<file path="src/rtl/paint_draw_if.sv">
// paint_draw_if
// Bundles the paint UI, rasterizer and VGA write-port signals of paint_draw_ctrl.
//   master : UI / rasterizer side. Drives the cursor, the request pulses and the pixel stream.
//   slave  : the controller. Drives the rasterizer request, the corners, the VGA write and the status flags.
interface paint_draw_if;
   logic [7:0] cursor_x;
   logic [7:0] cursor_y;
   logic [2:0] colour_in;
   logic       corner_set;
   logic       cancel;
   logic       clear_req;
   logic       rast_done;
   logic [7:0] rast_x;
   logic [7:0] rast_y;
   logic       rast_start;
   logic [7:0] rast_x0;
   logic [7:0] rast_y0;
   logic [7:0] rast_x1;
   logic [7:0] rast_y1;
   logic [7:0] vga_x;
   logic [6:0] vga_y;
   logic [2:0] vga_colour;
   logic       vga_plot;
   logic       busy;
   logic       armed;
   logic       draw_done;

   modport master (
      output cursor_x, cursor_y, colour_in, corner_set, cancel, clear_req,
             rast_done, rast_x, rast_y,
      input  rast_start, rast_x0, rast_y0, rast_x1, rast_y1,
             vga_x, vga_y, vga_colour, vga_plot, busy, armed, draw_done
   );

   modport slave (
      input  cursor_x, cursor_y, colour_in, corner_set, cancel, clear_req,
             rast_done, rast_x, rast_y,
      output rast_start, rast_x0, rast_y0, rast_x1, rast_y1,
             vga_x, vga_y, vga_colour, vga_plot, busy, armed, draw_done
   );
endinterface

</file>
<file path="src/rtl/paint_draw_ctrl.sv">
// paint_draw_ctrl
// Sequences the paint UI onto the shared rectangle rasterizer and the VGA write port.
// It captures two cursor corners, runs the rasterizer and forwards its pixels with a
// registered plot strobe. It also owns a full-screen clear sweep, and holds one clear
// request queued while the port is busy.
// Ports:
//   clk     system clock
//   resetn  asynchronous active-low reset
//   bus     paint_draw_if.slave: UI inputs, rasterizer handshake, VGA write, status
//
// state    | meaning
// ---------+------------------------------------------------------
// S_IDLE   | nothing running; accepts clear or corner 1
// S_ARMED  | corner 1 latched, waiting for corner 2
// S_LAUNCH | rast_start high, waiting for rast_done to drop (watchdog)
// S_DRAW   | forwarding the rasterizer pixel stream
// S_CLEAR  | full-screen sweep with CLEAR_COLOUR
module paint_draw_ctrl #(
   parameter int         SCREEN_W     = 160,
   parameter int         SCREEN_H     = 120,
   parameter logic [2:0] CLEAR_COLOUR = 3'b000
) (
   input logic         clk,
   input logic         resetn,
   paint_draw_if.slave bus
);
   localparam logic [7:0] X_MAX   = 8'(SCREEN_W - 1);
   localparam logic [7:0] Y_MAX   = 8'(SCREEN_H - 1);
   localparam logic [6:0] CY_MAX  = 7'(SCREEN_H - 1);
   localparam logic [3:0] WD_LOAD = 4'd15;

   typedef enum logic [2:0] {S_IDLE, S_ARMED, S_LAUNCH, S_DRAW, S_CLEAR} state_t;

   state_t     state, state_nxt;
   logic [3:0] wd_cnt;
   logic [7:0] cx;
   logic [6:0] cy;
   logic       clear_pend;
   logic [2:0] colour_q;
   logic       latch_c1, latch_c2, fwd_pix, clr_pix, op_done, pend_set, pend_clr;
   logic [7:0] cur_x_clamp, cur_y_clamp;
   logic       unused_rast_y7;

   assign cur_x_clamp    = (bus.cursor_x > X_MAX) ? X_MAX : bus.cursor_x;
   assign cur_y_clamp    = (bus.cursor_y > Y_MAX) ? Y_MAX : bus.cursor_y;
   assign unused_rast_y7 = bus.rast_y[7];

   always_ff @(posedge clk or negedge resetn) begin
      if (!resetn) state <= S_IDLE;
      else         state <= state_nxt;
   end

   always_comb begin
      state_nxt = state;
      latch_c1  = 1'b0;
      latch_c2  = 1'b0;
      fwd_pix   = 1'b0;
      clr_pix   = 1'b0;
      op_done   = 1'b0;
      pend_set  = 1'b0;
      pend_clr  = 1'b0;
      case (state)
         S_IDLE: begin
            if (bus.clear_req || clear_pend) begin
               state_nxt = S_CLEAR;
               pend_clr  = 1'b1;
            end else if (bus.corner_set) begin
               latch_c1  = 1'b1;
               state_nxt = S_ARMED;
            end
         end
         S_ARMED: begin
            if (bus.clear_req)       state_nxt = S_CLEAR;
            else if (bus.cancel)     state_nxt = S_IDLE;
            else if (bus.corner_set) begin
               latch_c2  = 1'b1;
               state_nxt = S_LAUNCH;
            end
         end
         S_LAUNCH: begin
            pend_set = bus.clear_req;
            // The first pixel arrives together with rast_done falling, so it is
            // forwarded from here to keep the one-cycle latency.
            if (!bus.rast_done) begin
               fwd_pix   = 1'b1;
               state_nxt = S_DRAW;
            end else if (wd_cnt == '0) begin
               op_done   = 1'b1;
               state_nxt = S_IDLE;
            end
         end
         S_DRAW: begin
            pend_set = bus.clear_req;
            if (bus.rast_done) begin
               op_done   = 1'b1;
               state_nxt = S_IDLE;
            end else begin
               fwd_pix = 1'b1;
            end
         end
         S_CLEAR: begin
            pend_set = bus.clear_req;
            clr_pix  = 1'b1;
            if (cx == X_MAX && cy == CY_MAX) begin
               op_done   = 1'b1;
               state_nxt = S_IDLE;
            end
         end
         default: state_nxt = S_IDLE;
      endcase
   end

   always_ff @(posedge clk or negedge resetn) begin
      if (!resetn) begin
         wd_cnt         <= WD_LOAD;
         cx             <= '0;
         cy             <= '0;
         clear_pend     <= 1'b0;
         colour_q       <= '0;
         bus.rast_start <= 1'b0;
         bus.rast_x0    <= '0;
         bus.rast_y0    <= '0;
         bus.rast_x1    <= '0;
         bus.rast_y1    <= '0;
         bus.vga_x      <= '0;
         bus.vga_y      <= '0;
         bus.vga_colour <= '0;
         bus.vga_plot   <= 1'b0;
         bus.busy       <= 1'b0;
         bus.armed      <= 1'b0;
         bus.draw_done  <= 1'b0;
      end else begin
         // Watchdog: sits at the load value outside LAUNCH, reaches zero on the 16th LAUNCH cycle.
         if (state != S_LAUNCH)  wd_cnt <= WD_LOAD;
         else if (wd_cnt != '0)  wd_cnt <= wd_cnt - 4'd1;

         // The sweep counters wrap to (0,0) after the last pixel, ready for the next clear.
         if (clr_pix) begin
            if (cx == X_MAX) begin
               cx <= '0;
               cy <= (cy == CY_MAX) ? '0 : cy + 7'd1;
            end else begin
               cx <= cx + 8'd1;
            end
         end

         if (pend_clr)      clear_pend <= 1'b0;
         else if (pend_set) clear_pend <= 1'b1;

         if (latch_c1) begin
            bus.rast_x0 <= cur_x_clamp;
            bus.rast_y0 <= cur_y_clamp;
         end
         if (latch_c2) begin
            bus.rast_x1 <= cur_x_clamp;
            bus.rast_y1 <= cur_y_clamp;
            colour_q    <= bus.colour_in;
         end

         bus.vga_plot <= fwd_pix | clr_pix;
         if (fwd_pix) begin
            bus.vga_x      <= bus.rast_x;
            bus.vga_y      <= bus.rast_y[6:0];
            bus.vga_colour <= colour_q;
         end else if (clr_pix) begin
            bus.vga_x      <= cx;
            bus.vga_y      <= cy;
            bus.vga_colour <= CLEAR_COLOUR;
         end

         bus.rast_start <= (state_nxt == S_LAUNCH) || (state_nxt == S_DRAW);
         bus.busy       <= (state_nxt == S_LAUNCH) || (state_nxt == S_DRAW) || (state_nxt == S_CLEAR);
         bus.armed      <= (state_nxt == S_ARMED);
         bus.draw_done  <= op_done;
      end
   end
endmodule
</file>
<file path="src/flat_wrapper.sv">
// flat-port wrapper written by rule: the top's interface ports become plain ports
module paint_draw_ctrl_flat 
#(
   parameter int         SCREEN_W     = 160,
   parameter int         SCREEN_H     = 120,
   parameter logic [2:0] CLEAR_COLOUR = 3'b000
)
  (clk, resetn, bus_cursor_x, bus_cursor_y, bus_colour_in, bus_corner_set, bus_cancel, bus_clear_req, bus_rast_done, bus_rast_x, bus_rast_y, bus_rast_start, bus_rast_x0, bus_rast_y0, bus_rast_x1, bus_rast_y1, bus_vga_x, bus_vga_y, bus_vga_colour, bus_vga_plot, bus_busy, bus_armed, bus_draw_done);
  paint_draw_if bus_i ();
  input logic clk;
  input logic resetn;
  input wire logic [$bits(bus_i.cursor_x)-1:0] bus_cursor_x;
  input wire logic [$bits(bus_i.cursor_y)-1:0] bus_cursor_y;
  input wire logic [$bits(bus_i.colour_in)-1:0] bus_colour_in;
  input wire logic [$bits(bus_i.corner_set)-1:0] bus_corner_set;
  input wire logic [$bits(bus_i.cancel)-1:0] bus_cancel;
  input wire logic [$bits(bus_i.clear_req)-1:0] bus_clear_req;
  input wire logic [$bits(bus_i.rast_done)-1:0] bus_rast_done;
  input wire logic [$bits(bus_i.rast_x)-1:0] bus_rast_x;
  input wire logic [$bits(bus_i.rast_y)-1:0] bus_rast_y;
  output wire logic [$bits(bus_i.rast_start)-1:0] bus_rast_start;
  output wire logic [$bits(bus_i.rast_x0)-1:0] bus_rast_x0;
  output wire logic [$bits(bus_i.rast_y0)-1:0] bus_rast_y0;
  output wire logic [$bits(bus_i.rast_x1)-1:0] bus_rast_x1;
  output wire logic [$bits(bus_i.rast_y1)-1:0] bus_rast_y1;
  output wire logic [$bits(bus_i.vga_x)-1:0] bus_vga_x;
  output wire logic [$bits(bus_i.vga_y)-1:0] bus_vga_y;
  output wire logic [$bits(bus_i.vga_colour)-1:0] bus_vga_colour;
  output wire logic [$bits(bus_i.vga_plot)-1:0] bus_vga_plot;
  output wire logic [$bits(bus_i.busy)-1:0] bus_busy;
  output wire logic [$bits(bus_i.armed)-1:0] bus_armed;
  output wire logic [$bits(bus_i.draw_done)-1:0] bus_draw_done;
  assign bus_i.cursor_x = bus_cursor_x;
  assign bus_i.cursor_y = bus_cursor_y;
  assign bus_i.colour_in = bus_colour_in;
  assign bus_i.corner_set = bus_corner_set;
  assign bus_i.cancel = bus_cancel;
  assign bus_i.clear_req = bus_clear_req;
  assign bus_i.rast_done = bus_rast_done;
  assign bus_i.rast_x = bus_rast_x;
  assign bus_i.rast_y = bus_rast_y;
  assign bus_rast_start = bus_i.rast_start;
  assign bus_rast_x0 = bus_i.rast_x0;
  assign bus_rast_y0 = bus_i.rast_y0;
  assign bus_rast_x1 = bus_i.rast_x1;
  assign bus_rast_y1 = bus_i.rast_y1;
  assign bus_vga_x = bus_i.vga_x;
  assign bus_vga_y = bus_i.vga_y;
  assign bus_vga_colour = bus_i.vga_colour;
  assign bus_vga_plot = bus_i.vga_plot;
  assign bus_busy = bus_i.busy;
  assign bus_armed = bus_i.armed;
  assign bus_draw_done = bus_i.draw_done;
  paint_draw_ctrl #(.SCREEN_W(SCREEN_W), .SCREEN_H(SCREEN_H), .CLEAR_COLOUR(CLEAR_COLOUR)) u_core (.clk(clk), .resetn(resetn), .bus(bus_i));
endmodule
</file>
<file path="config.mk">
export PLATFORM = asap7
export DESIGN_NAME = paint_draw_ctrl_flat
export DESIGN_NICKNAME = d
export VERILOG_FILES = /design/src/rtl/paint_draw_if.sv /design/src/rtl/paint_draw_ctrl.sv /design/src/flat_wrapper.sv
export SDC_FILE = /design/constraint.sdc
export NUM_CORES = 1
export LEC_CHECK = 0
export BUFFER_PORTS_ARGS = -buffer_cell BUFx4_ASAP7_75t_R
export CORE_MARGIN = 1.2
export CORE_UTILIZATION = 42
export CORNER = BC
export DETAILED_ROUTE_END_ITERATION = 10
export PLACE_DENSITY = 0.74
export SYNTH_ARGS = -nofsm -noshare
export SYNTH_HDL_FRONTEND = slang
export SYNTH_SLANG_ARGS = --single-unit
</file>
<file path="constraint.sdc">
# times in ps, capacitances in fF
create_clock -name clk -period 190 [get_ports clk]
set_input_delay 9.5 -clock clk [delete_from_list [all_inputs] [get_ports clk]]
set_output_delay 9.5 -clock clk [all_outputs]
set_load 0.5 [all_outputs]
</file>
<file path="asap7_excerpts/config.mk">
# Excerpt of asap7/config.mk
# The design's config.mk overrides what is set with ?=.
export DONT_USE_CELLS          = *x1p*_ASAP7* *xp*_ASAP7*
export DONT_USE_CELLS          += SDF* ICG*
export MIN_ROUTING_LAYER       ?= M2
export MIN_CLK_ROUTING_LAYER   ?= M4
export MAX_ROUTING_LAYER       ?= M7
</file>
<file path="asap7_excerpts/tech.lef">
# Excerpt of asap7/lef/asap7_tech_1x_201209.lef
LAYER M2
  TYPE ROUTING ;
  DIRECTION HORIZONTAL ;
  WIDTH 0.018 ;
  PITCH 0.045 0.036 ;
END M2
LAYER M3
  TYPE ROUTING ;
  DIRECTION VERTICAL ;
  PITCH 0.036 ;
  WIDTH 0.018 ;
END M3
LAYER M4
  TYPE ROUTING ;
  DIRECTION HORIZONTAL ;
  PITCH 0.048 ;
  WIDTH 0.024 ;
END M4
LAYER M5
  TYPE ROUTING ;
  DIRECTION VERTICAL ;
  PITCH 0.048 ;
  WIDTH 0.024 ;
END M5
LAYER M6
  TYPE ROUTING ;
  DIRECTION HORIZONTAL ;
  PITCH 0.064 ;
  WIDTH 0.032 ;
END M6
LAYER M7
  TYPE ROUTING ;
  DIRECTION VERTICAL ;
  PITCH 0.064 ;
  WIDTH 0.032 ;
  TYPE ROUTING ;
  DIRECTION VERTICAL ;
END M7
# Excerpt of asap7/lef/asap7sc7p5t_28_R_1x_220121a.lef
SITE asap7sc7p5t
  CLASS CORE ;
  SIZE 0.054 BY 0.270 ;
END asap7sc7p5t
</file>
<file path="asap7_excerpts/setRC.tcl">
# Excerpt of asap7/setRC.tcl
# kohm/um and fF/um, for estimates until the routed wires are extracted.
set_layer_rc -layer M2 -resistance 4.62311E-02 -capacitance 1.84542E-01
set_layer_rc -layer M3 -resistance 3.63251E-02 -capacitance 1.53955E-01
set_layer_rc -layer M4 -resistance 2.03083E-02 -capacitance 1.89434E-01
set_layer_rc -layer M5 -resistance 1.93005E-02 -capacitance 1.71593E-01
set_layer_rc -layer M6 -resistance 1.18619E-02 -capacitance 1.76146E-01
set_layer_rc -layer M7 -resistance 1.25311E-02 -capacitance 1.47030E-01
set_wire_rc -signal -resistance 3.23151E-02 -capacitance 1.73323E-01
set_wire_rc -clock -resistance 5.13971E-02 -capacitance 1.44549E-01
</file>
<file path="asap7_excerpts/cells.lib">
/* Excerpt of the cell library that the flow read, with its values unchanged. It holds, for a
   selection of cell families, the type with the most total area after synthesis of the first run.
   It also covers part of the worst setup path after synthesis of the first run. Delay tables are
   given for some arcs of that path. All files have the units and conditions of the first. Other
   cells, attributes and tables are omitted. */
/* asap7/lib/NLDM/asap7sc7p5t_AO_RVT_FF_nldm_211120.lib.gz */
library (asap7sc7p5t_AO_RVT_FF_nldm_211120) {
  delay_model : table_lookup;
  capacitive_load_unit (1,ff);
  leakage_power_unit : "1pW";
  time_unit : "1ps";
  voltage_unit : "1V";
  input_threshold_pct_fall : 50;
  input_threshold_pct_rise : 50;
  nom_temperature : 0;
  nom_voltage : 0.77;
  output_threshold_pct_fall : 50;
  output_threshold_pct_rise : 50;
  slew_lower_threshold_pct_fall : 10;
  slew_lower_threshold_pct_rise : 10;
  slew_upper_threshold_pct_fall : 90;
  slew_upper_threshold_pct_rise : 90;
  operating_conditions (PVT_0P77V_0C) {
    process : 1;
    temperature : 0;
    voltage : 0.77;
  }
  cell (AO21x1_ASAP7_75t_R) {
    area : 0.08748;
    leakage_power () {
      value : 82.0151;
    }
    pin (Y) {
      direction : output;
      function : "(A1 * A2) + (B)";
    }
    pin (A1) {
      direction : input;
      capacitance : 0.620008;
      rise_capacitance : 0.620008;
      fall_capacitance : 0.611597;
    }
    pin (A2) {
      direction : input;
      capacitance : 0.634173;
      rise_capacitance : 0.634173;
      fall_capacitance : 0.634001;
    }
    pin (B) {
      direction : input;
      capacitance : 0.634463;
      rise_capacitance : 0.626818;
      fall_capacitance : 0.634463;
    }
  }
}
/* asap7/lib/NLDM/asap7sc7p5t_INVBUF_RVT_FF_nldm_220122.lib.gz */
library (asap7sc7p5t_INVBUF_RVT_FF_nldm_211120) {
  cell (INVx1_ASAP7_75t_R) {
    area : 0.04374;
    leakage_power () {
      value : 32.6162;
    }
    pin (Y) {
      direction : output;
      function : "!A";
    }
    pin (A) {
      direction : input;
      capacitance : 0.683716;
      rise_capacitance : 0.683678;
      fall_capacitance : 0.683716;
    }
  }
}
/* asap7/lib/NLDM/asap7sc7p5t_SIMPLE_RVT_FF_nldm_211120.lib.gz */
library (asap7sc7p5t_SIMPLE_RVT_FF_nldm_250407) {
  lu_table_template (delay_template_7x7) {
    variable_1 : input_net_transition;
    variable_2 : total_output_net_capacitance;
  }
  cell (AND3x1_ASAP7_75t_R) {
    area : 0.08748;
    cell_leakage_power : 64.4823;
    leakage_power () {
      value : 64.4823;
    }
    pin (Y) {
      direction : output;
      function : "(A * B * C)";
    }
    pin (A) {
      direction : input;
      capacitance : 0.653322;
      rise_capacitance : 0.652422;
      fall_capacitance : 0.653322;
    }
    pin (B) {
      direction : input;
      capacitance : 0.612447;
      rise_capacitance : 0.612447;
      fall_capacitance : 0.601276;
    }
    pin (C) {
      direction : input;
      capacitance : 0.645417;
      rise_capacitance : 0.645417;
      fall_capacitance : 0.633478;
    }
  }
  cell (OR4x1_ASAP7_75t_R) {
    area : 0.10206;
    pin (Y) {
      direction : output;
      function : "(A) + (B) + (C) + (D)";
      timing () {
        related_pin : "B";
        timing_sense : positive_unate;
        timing_type : combinational;
        cell_fall (delay_template_7x7) {
          index_1 ("5, 10, 20, 40, 80, 160, 320");
          index_2 ("0.72, 1.44, 2.88, 5.76, 11.52, 23.04, 46.08");
          values ( \
            "23.7375, 26.6206, 31.3224, 39.2383, 53.3601, 80.29, 133.599", \
            "24.6858, 27.5613, 32.2623, 40.1823, 54.3012, 81.2437, 134.549", \
            "26.8262, 29.6945, 34.3977, 42.3257, 56.4516, 83.3903, 136.705", \
            "30.6761, 33.656, 38.4304, 46.4657, 60.6175, 87.5741, 140.866", \
            "36.7553, 39.7957, 44.6894, 52.8877, 67.3359, 94.4555, 147.783", \
            "47.0093, 50.2154, 55.2873, 63.6032, 78.1147, 105.36, 159.013", \
            "63.9752, 67.4709, 72.9623, 81.5975, 96.3486, 123.581, 177.147" \
          );
        }
      }
    }
    pin (A) {
      direction : input;
      capacitance : 0.65693;
      rise_capacitance : 0.65693;
      fall_capacitance : 0.65538;
    }
    pin (B) {
      direction : input;
      capacitance : 0.613645;
      rise_capacitance : 0.602144;
      fall_capacitance : 0.613645;
    }
    pin (C) {
      direction : input;
      capacitance : 0.612334;
      rise_capacitance : 0.599666;
      fall_capacitance : 0.612334;
    }
    pin (D) {
      direction : input;
      capacitance : 0.630443;
      rise_capacitance : 0.61667;
      fall_capacitance : 0.630443;
    }
  }
  cell (XOR2x2_ASAP7_75t_R) {
    area : 0.16038;
    pin (Y) {
      direction : output;
      function : "(A * !B) + (!A * B)";
      timing () {
        related_pin : "B";
        timing_sense : non_unate;
        timing_type : combinational;
        cell_rise (delay_template_7x7) {
          index_1 ("5, 10, 20, 40, 80, 160, 320");
          index_2 ("1.44, 2.88, 5.76, 11.52, 23.04, 46.08, 92.16");
          values ( \
            "23.7563, 26.3745, 30.8549, 38.8895, 54.2573, 84.6917, 145.422", \
            "25.3921, 28.0178, 32.4869, 40.5247, 55.8974, 86.3347, 147.082", \
            "28.3523, 30.9757, 35.4471, 43.4804, 58.8523, 89.293, 150.045", \
            "32.7811, 35.3928, 39.8584, 47.8967, 63.2699, 93.7107, 154.458", \
            "39.2371, 41.8523, 46.3264, 54.3679, 69.7531, 100.177, 160.907", \
            "48.7828, 51.403, 55.8866, 63.9474, 79.327, 109.777, 170.522", \
            "63.5591, 66.2051, 70.6985, 78.7952, 94.2042, 124.651, 185.44" \
          );
        }
      }
    }
    pin (A) {
      direction : input;
      capacitance : 0.995826;
      rise_capacitance : 0.918719;
      fall_capacitance : 0.995826;
    }
    pin (B) {
      direction : input;
      capacitance : 1.08174;
      rise_capacitance : 1.08174;
      fall_capacitance : 1.0752;
    }
  }
}
/* asap7/lib/NLDM/asap7sc7p5t_SEQ_RVT_FF_nldm_220123.lib */
library (asap7sc7p5t_SEQ_RVT_FF_nldm_220123) {
  lu_table_template (delay_template_7x7) {
    variable_1 : input_net_transition;
    variable_2 : total_output_net_capacitance;
  }
  cell (DFFASRHQNx1_ASAP7_75t_R) {
    area : 0.37908;
    leakage_power () {
      value : 190.671;
    }
    pin (QN) {
      direction : output;
      function : "IQN";
      timing () {
        related_pin : "CLK";
        timing_sense : non_unate;
        timing_type : rising_edge;
        cell_fall (delay_template_7x7) {
          index_1 ("5, 10, 20, 40, 80, 160, 320");
          index_2 ("0.72, 1.44, 2.88, 5.76, 11.52, 23.04, 46.08");
          values ( \
            "36.5224, 40.4407, 46.7566, 56.3899, 71.9257, 99.6584, 153.253", \
            "38.0546, 41.9779, 48.2945, 57.9249, 73.4601, 101.169, 154.744", \
            "40.8568, 44.7739, 51.0991, 60.73, 76.2625, 103.966, 157.508", \
            "45.0069, 48.9207, 55.2367, 64.8754, 80.4174, 108.155, 161.747", \
            "50.5199, 54.4289, 60.7485, 70.3828, 85.9414, 113.695, 167.257", \
            "57.7569, 61.6462, 67.9493, 77.5765, 93.1119, 120.851, 174.49", \
            "66.8251, 70.6945, 76.9778, 86.5942, 102.135, 129.85, 183.41" \
          );
        }
      }
    }
    pin (CLK) {
      direction : input;
      capacitance : 0.503152;
      rise_capacitance : 0.503152;
      fall_capacitance : 0.502958;
    }
    pin (D) {
      direction : input;
      capacitance : 0.623429;
      rise_capacitance : 0.623429;
      fall_capacitance : 0.620511;
    }
    pin (RESETN) {
      direction : input;
      capacitance : 0.802909;
      rise_capacitance : 0.802909;
      fall_capacitance : 0.800303;
    }
    pin (SETN) {
      direction : input;
      capacitance : 1.16446;
      rise_capacitance : 1.16211;
      fall_capacitance : 1.16446;
    }
    ff (IQN,IQNN) {
      clear : "!SETN";
      clocked_on : "CLK";
      next_state : "!D";
      preset : "!RESETN";
    }
  }
}
</file>
# Use of the excerpt's cells after synthesis of the first run
[synth_cells_by_type]
columns = ["cell", "n", "area_um2"]
rows = [
  ["DFFASRHQNx1", 78, 29.568],
  ["INVx1", 74, 3.237],
  ["AO21x1", 25, 2.187],
  ["AND3x1", 21, 1.837],
  ["XOR2x2", 7, 1.123],
  ["OR4x1", 10, 1.021],
  ["other types (24)", 157, 15.717],
  ["total", 372, 54.690],
]

# Slew, load and delay along the worst setup path after synthesis of the first run
# Ideal clock, no wire load.
[synth_path_start]
path_type = "reg2reg"
launch_clock_arrival_ps = 0.0
[synth_path_arcs]
columns = ["cell", "arc", "edge_in_out", "in_slew_ps", "output_load_fF", "arc_delay_ps", "out_arrival_ps"]
rows = [
  ["DFFASRHQNx1", "CLK -> QN", "rise -> fall", 0.0, 3.93, 48.7, 48.7],
  ["OR4x1", "B -> Y", "fall -> fall", 31.8, 1.84, 33.3, 82.1],
  ["OR4x1", "D -> Y", "fall -> fall", 16.0, 1.33, 29.6, 111.7],
  ["BUFx6f", "A -> Y", "fall -> fall", 13.4, 6.27, 16.3, 128.0],
  ["OR4x1", "D -> Y", "fall -> fall", 8.9, 1.08, 27.5, 155.5],
  ["XOR2x2", "B -> Y", "fall -> rise", 12.3, 0.62, 24.6, 180.0],
]
[synth_capture]
t_arrival_ps = 180.0
required_ps = 175.3
setup_slack_ps = -4.7

==> results of run 1 <==
[per-stage QoR]
| step | power [mW] | util, % | setup TNS [ps] | setup WS, ps |
|---|---|---|---|---|
| after floorplan | 0.924 | - | -0.101 | -0.101 |
| after global placement | 1.13 | 56.9 | 0 | 1.88 |
| final | 1.57 | 61.7 | 0 | 0.356 |
| after detailed placement | 1.14 | 56.9 | -1.35 | -1.35 |
| after global routing | 1.62 | 61.7 | -9.97 | -2.65 |
| after CTS | 1.57 | 61.4 | 0 | 1.23 |
[worst max-delay path by stage]
stage              endpoint  slack, ps
6_report       u_core.cy[2]        0.4
5_1_grt        u_core.cy[2]         -3
4_1_cts        u_core.cx[6]          1
3_5_place_dp   u_core.cx[6]         -1
3_3_place_gp   u_core.cx[6]          2
2_1_floorplan  u_core.cy[2]       -0.1
[placed cells by master (no fill, tap or decap), types with 4 or more instances in the layout]
master and count:
AND3x1_ASAP7_75t_R 21, INVx1_ASAP7_75t_R 74, DFFASRHQNx1_ASAP7_75t_R 78, BUFx3_ASAP7_75t_R 29, XOR2x2_ASAP7_75t_R 7, OAI21x1_ASAP7_75t_R 7, OA21x2_ASAP7_75t_R 13, OR3x1_ASAP7_75t_R 13
OR2x2_ASAP7_75t_R 4, AO21x1_ASAP7_75t_R 25, BUFx2_ASAP7_75t_R 57, TIEHIx1_ASAP7_75t_R 78, AO221x1_ASAP7_75t_R 10, BUFx6f_ASAP7_75t_R 4, AND2x2_ASAP7_75t_R 9, NOR2x1_ASAP7_75t_R 19
BUFx8_ASAP7_75t_R 4, AO32x1_ASAP7_75t_R 7, BUFx4_ASAP7_75t_R 101, AO22x1_ASAP7_75t_R 4, NAND2x1_ASAP7_75t_R 18, OR4x1_ASAP7_75t_R 9, AOI21x1_ASAP7_75t_R 13, AND4x1_ASAP7_75t_R 9
[layer usage]
metal	wire length (um)	share of wire, %
M2	454	37
M3	600	49
M4	101	8.2
M5	72	5.9
M6	0	0
M7	0	0
[worst max-delay path, cell delays in order (launching register included)]
cell	delay, ps
DFFASRHQNx1_ASAP7_75t_R	44
OR4x1_ASAP7_75t_R	34
OR4x2_ASAP7_75t_R	43
OR4x1_ASAP7_75t_R	29
XOR2x2_ASAP7_75t_R	24
[sequential cells by signal, indices dropped and copies added, names as in the netlist, 4 cells and up]
name and count:
u_core.bus.rast_x0 8, u_core.bus.rast_x1 8, u_core.bus.vga_x 8, u_core.cx 8
u_core.bus.rast_y0 7, u_core.bus.rast_y1 7, u_core.bus.vga_y 7, u_core.cy 7
u_core.wd_cnt 4
[logic make-up (layout without fill, tap and decap cells)]
| kind of cell | count (synthesis) | count (layout) |
|---|---|---|
| buffers and inverters | 93 | 270 |
| other | 2 | 80 |
| AO/OA/AOI/OAI | 82 | 82 |
| XOR/XNOR | 8 | 8 |
| flip-flops | 78 | 78 |
| AND/OR/NAND/NOR | 109 | 109 |
[power breakdown]
group	switching (mW)	total [mW]	internal, mW
logic	0.215	0.530	0.315
registers	0.0366	0.624	0.588
clock network	0.196	0.416	0.220
[repair_timing]
action / in CTS / in global routing
endpoints found under the setup margin: 5 / 10
setup buffers: 0 / 1
hold endpoints to repair: 66 / 3
pin swaps: 0 / 9
hold buffers: 53 / 2
gates resized for setup: 1 / 4
[cell type report]
cell class / instances / area, um^2 / area share (%)
sequential: 78 / 29.6 / 38.2
tap: 82 / 2.39 / 3.09
inverter: 74 / 3.24 / 4.18
timing repair buffer: 181 / 16.6 / 21.5
tie: 80 / 3.50 / 4.52
clock buffer: 15 / 1.76 / 2.28
multi-input combinational: 199 / 20.3 / 26.3
==> results.md, run 1 <==
* Count of antenna diodes in the layout at 0
* Synth top cells by count: DFFASRHQNx1_ASAP7_75t_R, INVx1_ASAP7_75t_R, AO21x1_ASAP7_75t_R
* Worst setup skew after layout at 3.07 ps
* Final RePlAce weighted congestion at 0.570
* Number of distinct library cells after synthesis at 30
* Parity-gate share of the synthesized area counting xor and xnor cells at 2.35%
* Static leakage at 43.1 nW
* Die height at 13.8 um
* Share of layout cells above drive strength 1 at 37.6%
* Net count reported at finish at 664
* TritonCTS clock tree: built
* Maximum level of the CTS H-tree at 3
* Total wirelength of the detailed-routed design at 1.23 mm
* Number of cell instances on the worst register-to-register path at 4
* Post-synthesis instance total at 372
* Global-route usage over all layers at 7.97%
* Vias in the first global route at 4097
* Crit path from: u_core.cx[3]
* Hold/Removal Path Class: input pin to asynchronous set/reset pin
* First-pass GRT wire length at 1.98 mm
* Max-cap check violation count at 0
* Initial cell density of the core at 43.6%
* Count of warnings emitted by yosys at 1
* Worst-case vdd ir drop at 7880 uV
* Cell at the root of the clock tree: BUFx4_ASAP7_75t_R
* Count of placed standard cells in the final layout, fillers left out at 709
* Run status: completed
* Final hold violations at 0
* Clock sink count at 78
* Main synth FF type: DFFASRHQNx1_ASAP7_75t_R
* Maximum number of pins on one net before global-route repair at 35
* Slew of the pin with the lowest slew margin at 69.1 ps
* Mapped cell area at 54.7 um^2
* Worst Path Required at 223 ps
* Clk Latency, worst-skew pair at 47 ps
* Kind of capture point of the worst setup path: flop
* Antenna-violating nets left at 0
* Data arrival at the endpoint of the critical path at 223 ps
* Detailed-route vias per instance at 6.06
* Classification of the worst setup path: flop to flop
* Routed vias at 4297
* Min Hold Slack at 1.29 ps
* Top post-synthesis cells by area: DFFASRHQNx1_ASAP7_75t_R, INVx1_ASAP7_75t_R, AO21x1_ASAP7_75t_R
* Critical register-to-register path endpoint: u_core.cy[2]
* RSZ-0062 raised after global routing: true
* Grt M4 use at 2.03%
* Highest fanout seen on the critical path at 8
* Total grt overflow at 0
* Core Footprint at 126 um^2
* Complex-gate fraction of the synthesized area at 16.4%
* First DRT Iteration DRCs at 123
* Number of I/O port buffers at 92
* Largest family of logic cells by synthesized area: simple AND/OR/NAND/NOR gates
* First-pass DRT Iterations at 4
* Flop and latch count out of synthesis at 78
* Number of instances in the placed design at 638
* Share of synthesized registers carrying an async set or reset at 100%
* I/O pin cnt at 96
* DR DRC count at 0
* Worst R2R Start: u_core.cx[3]
* Die Area at 191 um^2
* Final Max Slew Viols at 0
* Share of the yosys chip area belonging to registers at 54.1%
* Worst Setup Start Kind: flop
* Cell taking the most area after synthesis: DFFASRHQNx1_ASAP7_75t_R
* Power density over cell area at 20300 nW/um^2
* Finish-stage setup viols at 0
* Die Wd at 13.8 um
* Crit path time final at 190 ps
* Detailed-placement wirelength estimate at 926 um
* Peak-usage layer in the global routing report: M2
* Area post-placement at 71.4 um^2
* Filler Cell Count at 647
* Simple logic cell fraction of the synthesized area at 18.3%
* Most used standard cell by instance count after synthesis: DFFASRHQNx1_ASAP7_75t_R
* Fmax at 5270 MHz
* Max Buffers Root-to-Sink at 2
* Normalized max-slew margin at 78.4%
* Average wire per cell in the routed design at 1.73 um
* Growth of design area from synthesis to finish at 41.6%
* Slack of the worst reg-to-reg path at 0.4 ps
* Final design area excluding fillers at 77.4 um^2
* M2 track demand over resource in global routing at 17.8%
* Final clock period utilization by the worst path at 99.8%
* Num CTS Buffers at 9
* Standard-cell row count at 41
* Adder-Cell Fraction of Synth Area at 0%
* Clock-pin transition on the worst setup and hold timing paths at 18 ps
* M3 usage in global routing at 15.7%
* Portion of synthesized cell area occupied by the leading cell type at 54.1%
* Mean instance size in the synthesized netlist at 0.147 um^2
Note: power is estimated with default switching activity, not from simulation.
==> run 2: changes to the inputs <==
--- a/config.mk
+++ b/config.mk
@@ -7,10 +7,10 @@
 export LEC_CHECK = 0
 export BUFFER_PORTS_ARGS = -buffer_cell BUFx4_ASAP7_75t_R
 export CORE_MARGIN = 1.2
-export CORE_UTILIZATION = 42
+export CORE_UTILIZATION = 50
 export CORNER = BC
 export DETAILED_ROUTE_END_ITERATION = 10
-export PLACE_DENSITY = 0.74
+export PLACE_DENSITY = 0.84
 export SYNTH_ARGS = -nofsm -noshare
 export SYNTH_HDL_FRONTEND = slang
 export SYNTH_SLANG_ARGS = --single-unit
==> run 2 against run 1 <==
Routed wire length grew 2.7%. Clock skew is 0.87 ps higher. Sequential share of layout area is 0.44 points lower. Sequential cell count unchanged.
==> results.md, run 2 (synthesized netlist as in run 1, its figures left out) <==
* Final Max Slew Viols at 0
* Final clock period utilization by the worst path at 99.3%
* Finish-stage setup viols at 0
* Highest fanout seen on the critical path at 6
* Num CTS Buffers at 9
* Net count reported at finish at 678
* RSZ-0062 raised after global routing: true
* Routed vias at 4568
* Power density over cell area at 19700 nW/um^2
* Standard-cell row count at 38
* Crit path time final at 189 ps
* Setup WS pre-CTS at 4.50 ps
* Min Hold Slack at 2.01 ps
* Final hold violations at 0
* Data arrival at the endpoint of the critical path at 223 ps
* Worst Setup Start Kind: flop
* Fmax at 5300 MHz
* Number of cell instances on the worst register-to-register path at 5
* Cell family contributing the most delay on the critical path: simple AND/OR/NAND/NOR gates
* Post-route setup slack at 1.25 ps
* Worst-case vdd ir drop at 10100 uV
* Average wire per cell in the routed design at 1.76 um
* First DRT Iteration DRCs at 111
* Max Buffers Root-to-Sink at 2
* Number of instances in the placed design at 635
* Kind of capture point of the worst setup path: flop
* Hold/Removal Path Class: input pin to flop
* Internal power at 1.08 mW
* Clock-pin transition on the worst setup and hold timing paths at 26 ps
* Die Wd at 12.9 um
* Maximum number of pins on one net before global-route repair at 41
* Cell at the root of the clock tree: BUFx2_ASAP7_75t_R
* Core Footprint at 106 um^2
* Detailed-placement wirelength estimate at 910 um
* Switch Pwr at 0.464 mW
* Worst hold path depth at 5
* Static leakage at 43.9 nW
* Number of logic stages on the critical path including buffering at 5
* Max-cap check violation count at 0
* First-pass DRT Iterations at 5
* Commonest non-fill, non-tap cell in the layout: BUFx4_ASAP7_75t_R
* Vias in the first global route at 4137
* Slew of the pin with the lowest slew margin at 139 ps
* Share of total power in the clock network at 25.3%
* Count of antenna diodes in the layout at 0
* Clk Latency, worst-skew pair at 47 ps
* Clock sink count at 78
* I/O pin cnt at 96
* Crit-path slowest cell: DFFASRHQNx1_ASAP7_75t_R
* Die height at 12.9 um
* Detailed-route vias per instance at 6.36
* Buffer and inverter count on the worst path at 1
* Net Sw Frac at 30.0%
* First-pass GRT wire length at 1.97 mm
* Total Power at 1.54 mW
* Number of I/O port buffers at 92
* Global-route usage over all layers at 9.20%
* Filler Cell Count at 497
* Growth of design area from synthesis to finish at 43.2%
* Maximum level of the CTS H-tree at 3
* Classification of the worst setup path: flop to flop
* Normalized max-slew margin at 56.7%
* Worst setup skew after layout at 3.94 ps
* Proportion of power drawn by flip-flops and latches at 40.3%
* Die Area at 165 um^2
* Total grt overflow at 0
* DR DRC count at 0
* Count of placed standard cells in the final layout, fillers left out at 718
* Initial cell density of the core at 51.4%
* Commonest non-fill, non-tap cells in the layout: BUFx4_ASAP7_75t_R, DFFASRHQNx1_ASAP7_75t_R, TIEHIx1_ASAP7_75t_R
* Run status: completed
* Proportion of power drawn by combinational gates at 34.4%
* Cell-by-cell trace of the critical path: BUFx3 > NAND2x2 > OR4x2 > OR4x1 > XOR2x2
* Worst Path Required at 224 ps
* Total wirelength of the detailed-routed design at 1.26 mm
* Antenna-violating nets left at 0
* Share of layout cells above drive strength 1 at 39.3%
* Largest stage delay on the critical path at 54 ps
* TritonCTS clock tree: built
* Final RePlAce weighted congestion at 0.533
-- run 2: final cells by class --
| class | instances | area (um^2) | share of cell area [%] |
|---|---|---|---|
| sequential | 78 | 29.6 | 37.7 |
| multi-input combinational | 199 | 20.6 | 26.3 |
| timing repair buffer | 195 | 17.6 | 22.5 |
| tie | 80 | 3.50 | 4.47 |
| inverter | 74 | 3.24 | 4.13 |
| tap | 76 | 2.22 | 2.83 |
| clock buffer | 14 | 1.49 | 1.90 |
| clock inverter | 2 | 0.146 | 0.186 |
-- run 2: path summary, 6_finish.rpt --
| path | from | endpoint | slack [ps] |
|---|---|---|---|
| setup / recovery | u_core.state[1] | u_core.cy[2] | 1 |
| hold / removal | bus_rast_done | u_core.bus.draw_done | 2 |
| setup reg to reg | u_core.state[1] | u_core.cy[2] | 1 |
| hold reg to reg | u_core.bus.rast_y1[1] | u_core.bus.rast_y1[1] | 40 |
| max in group asynchronous | resetn | u_core.bus.rast_y0[1] | 120 |
| min in group asynchronous | resetn | u_core.bus.vga_y[5] | 12 |
-- run 2: per-stage QoR --
stage          TNS [ps]  instance area (um^2)  util, %
2_1_floorplan    -0.101                  58.1        -
5_1_grt           -3.95                  78.3     73.6
3_3_place_gp          0                  71.4     67.2
3_5_place_dp          0                  71.4     67.2
6_report              0                  78.3     73.6
4_1_cts               0                  77.3     72.7
-- run 2: worst register-to-register path, delay by kind of cell (launching register included) --
| kind | cells | stage delay (ps) |
|---|---|---|
| xor gates and xnor gates | 1 | 25 |
| DFF | 1 | 54 |
| buffers and inverters | 1 | 20 |
| and+or+nand+nor | 3 | 77 |
-- run 2: power groups by stage --
stage | clock (mW) | combinational, mW | sequential [mW]
2_1_floorplan | 0 | 0.267 | 0.657
3_3_place_gp | 0 | 0.493 | 0.636
3_5_place_dp | 0 | 0.499 | 0.638
4_1_cts | 0.393 | 0.527 | 0.622
5_1_grt | 0.410 | 0.554 | 0.627
6_report | 0.391 | 0.532 | 0.622
-- run 2: what timing repair did --
action	CTS	global route
resized for setup	0	6
setup buffers	0	1
endpoints found under the setup margin	0	27
hold buffers	58	8
hold endpoints to repair	93	8
-- run 2: per-layer routing --
layer | routed length [um] | vias up | track usage (%)
M1 | - | 1680 | -
M2 | 400 | 2424 | 19.7
M4 | 153 | 84 | 2.38
M7 | 0 | - | 0
M3 | 640 | 380 | 19.2
M5 | 66 | 0 | 3.79
M6 | 0 | 0 | 0
==> run 3: changes to the inputs <==
==> constraint.sdc (replaced) <==
# times in ps, capacitances in fF
create_clock -name clk -period 160 [get_ports clk]
set_input_delay 8 -clock clk [delete_from_list [all_inputs] [get_ports clk]]
set_output_delay 8 -clock clk [all_outputs]
set_load 0.5 [all_outputs]
==> run 3 against run 2 <==
Non-clock buffer count grew 22. Final area up 5.9%. Routed wire length up 21%. Clock skew grew 0.34 ps. Power increased by 21%. The run now ends with setup timing unresolved. Sequential power up 19%. First-iteration DRC count is 19% higher. Worst hold slack worse by 0.082 ps. Die area is the same. Sequential share of layout area is 2.1 points lower. Clock power rose by 12%.
==> results.md, run 3 (synthesized netlist as in run 1, its figures left out) <==
* Run status: finished, violations left
* Violations in the final reports: setup timing
* Detailed-route vias per instance at 6.54
* Num CTS Buffers at 9
* Data arrival at the endpoint of the critical path at 230 ps
* Total grt overflow at 0
* Average wire per cell in the routed design at 2.06 um
* Die height at 12.9 um
* Fmax at 5350 MHz
* Antenna-violating nets left at 0
* First-pass DRT Iterations at 4
* Worst-case vdd ir drop at 12000 uV
* Buffer and inverter count on the worst path at 0
* Cell-by-cell trace of the critical path: OR4x1 > OR4x2 > OR3x2 > OA211x2
* Clk Latency, worst-skew pair at 47 ps
* I/O pin cnt at 96
* Static leakage at 50.7 nW
* Global-route usage over all layers at 10.5%
* Max-cap check violation count at 0
* Commonest non-fill, non-tap cell in the layout: BUFx4_ASAP7_75t_R
* Slew of the pin with the lowest slew margin at 135 ps
* Final clock period utilization by the worst path at 117%
* Maximum number of pins on one net before global-route repair at 40
* Hold/Removal Path Class: input pin to flop
* Core Footprint at 106 um^2
* Kind of capture point of the worst setup path: flop
* Highest fanout seen on the critical path at 6
* First DRT Iteration DRCs at 132
* Normalized max-slew margin at 58.0%
* Clock-pin transition on the worst setup and hold timing paths at 26 ps
* Die Wd at 12.9 um
* Crit-path slowest cell: DFFASRHQNx1_ASAP7_75t_R
* First-pass GRT wire length at 2.21 mm
* Growth of design area from synthesis to finish at 51.7%
* Clock sink count at 78
* Detailed-placement wirelength estimate at 947 um
* Min Hold Slack at 1.93 ps
* Worst Setup Start Kind: flop
* Classification of the worst setup path: flop to flop
* Net count reported at finish at 704
* TritonCTS clock tree: built
* Post-route setup slack at -26.8 ps
* Commonest non-fill, non-tap cells in the layout: BUFx4_ASAP7_75t_R, BUFx2_ASAP7_75t_R, DFFASRHQNx1_ASAP7_75t_R, TIEHIx1_ASAP7_75t_R, INVx1_ASAP7_75t_R
* DR DRC count at 0
* Worst setup skew after layout at 4.28 ps
* Cell family contributing the most delay on the critical path: simple AND/OR/NAND/NOR gates
* Routed vias at 4852
* Crit path time final at 187 ps
* Worst Path Required at 204 ps
* Share of layout cells above drive strength 1 at 44.9%
* Final RePlAce weighted congestion at 0.563
* RSZ-0062 raised after global routing: true
* Final Max Slew Viols at 0
* Maximum level of the CTS H-tree at 3
* Initial cell density of the core at 51.4%
* Final hold violations at 0
* Die Area at 165 um^2
* Largest stage delay on the critical path at 48 ps
* Count of antenna diodes in the layout at 0
* Vias in the first global route at 4508
* Standard-cell row count at 38
* Power density over cell area at 22500 nW/um^2
* Number of I/O port buffers at 92
* Max Buffers Root-to-Sink at 2
* Setup_tns at -841 ps
* Cell at the root of the clock tree: BUFx2_ASAP7_75t_R
* Total wirelength of the detailed-routed design at 1.53 mm
* Finish-stage setup viols at 67
==> run 3: worst paths after layout <==
| check | cells after the start | to | slack (ps) | from |
|---|---|---|---|---|
| worst max-delay path | 4 | u_core.cy[4] | -27 | u_core.cx[2] |
| min in group asynchronous | 5 | u_core.bus.rast_x0[7] | 10 | resetn |
| max in group asynchronous | 5 | u_core.bus.rast_y1[3] | 89 | resetn |
| worst max register to register | 4 | u_core.cy[4] | -27 | u_core.cx[2] |
| worst min register to register | 1 | u_core.bus.rast_y1[0] | 40 | u_core.bus.rast_y1[0] |
| worst min-delay path | 4 | u_core.bus.vga_x[6] | 2 | bus_rast_x[6] |
==> run 3: final cells by class <==
class,count,area [um^2]
repair buffers,217,20.5
fillers,440,23.4
tie cells,80,3.50
inverters,74,3.28
well taps,76,2.22
multi-input cells,203,22.4
clock buffers,14,1.44
flip-flops and latches,78,29.6
==> run 3: through the flow <==
stage / power, mW / instance area [um^2] / worst slack (ps) / util [%] / cells
floorplan: 1.10 / 58.9 / -30.1 / - / 450
global placement: 1.35 / 73.0 / -17.0 / 68.6 / 642
detailed placement: 1.36 / 73.0 / -19.4 / 68.6 / 642
CTS: 1.83 / 81.2 / -21.4 / 76.3 / 731
global route: 1.92 / 82.9 / -27.6 / 78.0 / 742
finish: 1.86 / 82.9 / -26.8 / 78.0 / 742
==> run 3: per-layer routing <==
metal,routed length [um],up-vias,global-route usage (%),share of wire (%)
M6,0,0,0,0
M4,211,94,2.34,14
M5,91,0,4.89,6.0
M3,790,470,22.2,52
M7,0,-,0,0
M1,-,1737,-,-
M2,432,2551,22.0,28
==> run 3: power by group <==
group / switching, mW / leakage [nW] / internal [mW]
Sequential: 0.0483 / 8.79 / 0.695
Combinational: 0.287 / 40.8 / 0.397
Clock: 0.235 / 1.09 / 0.203
Total: 0.570 / 50.7 / 1.29
==> run 3: timing repair <==
item | 4_1_cts | 5_1_grt
setup buffers | 6 | 4
hold buffers | 63 | 4
gates cloned | 6 | 3
endpoints found under the hold margin | 90 | 4
gates resized for setup | 27 | 19
pin swaps | 42 | 19
setup endpoints to repair | 67 | 69
==> run 3: tightest hold or removal path, delay by kind of cell <==
kind	cells	cell delay (ps)
buffers and inverters	2	27
AOI/OAI and AO/OA	2	27
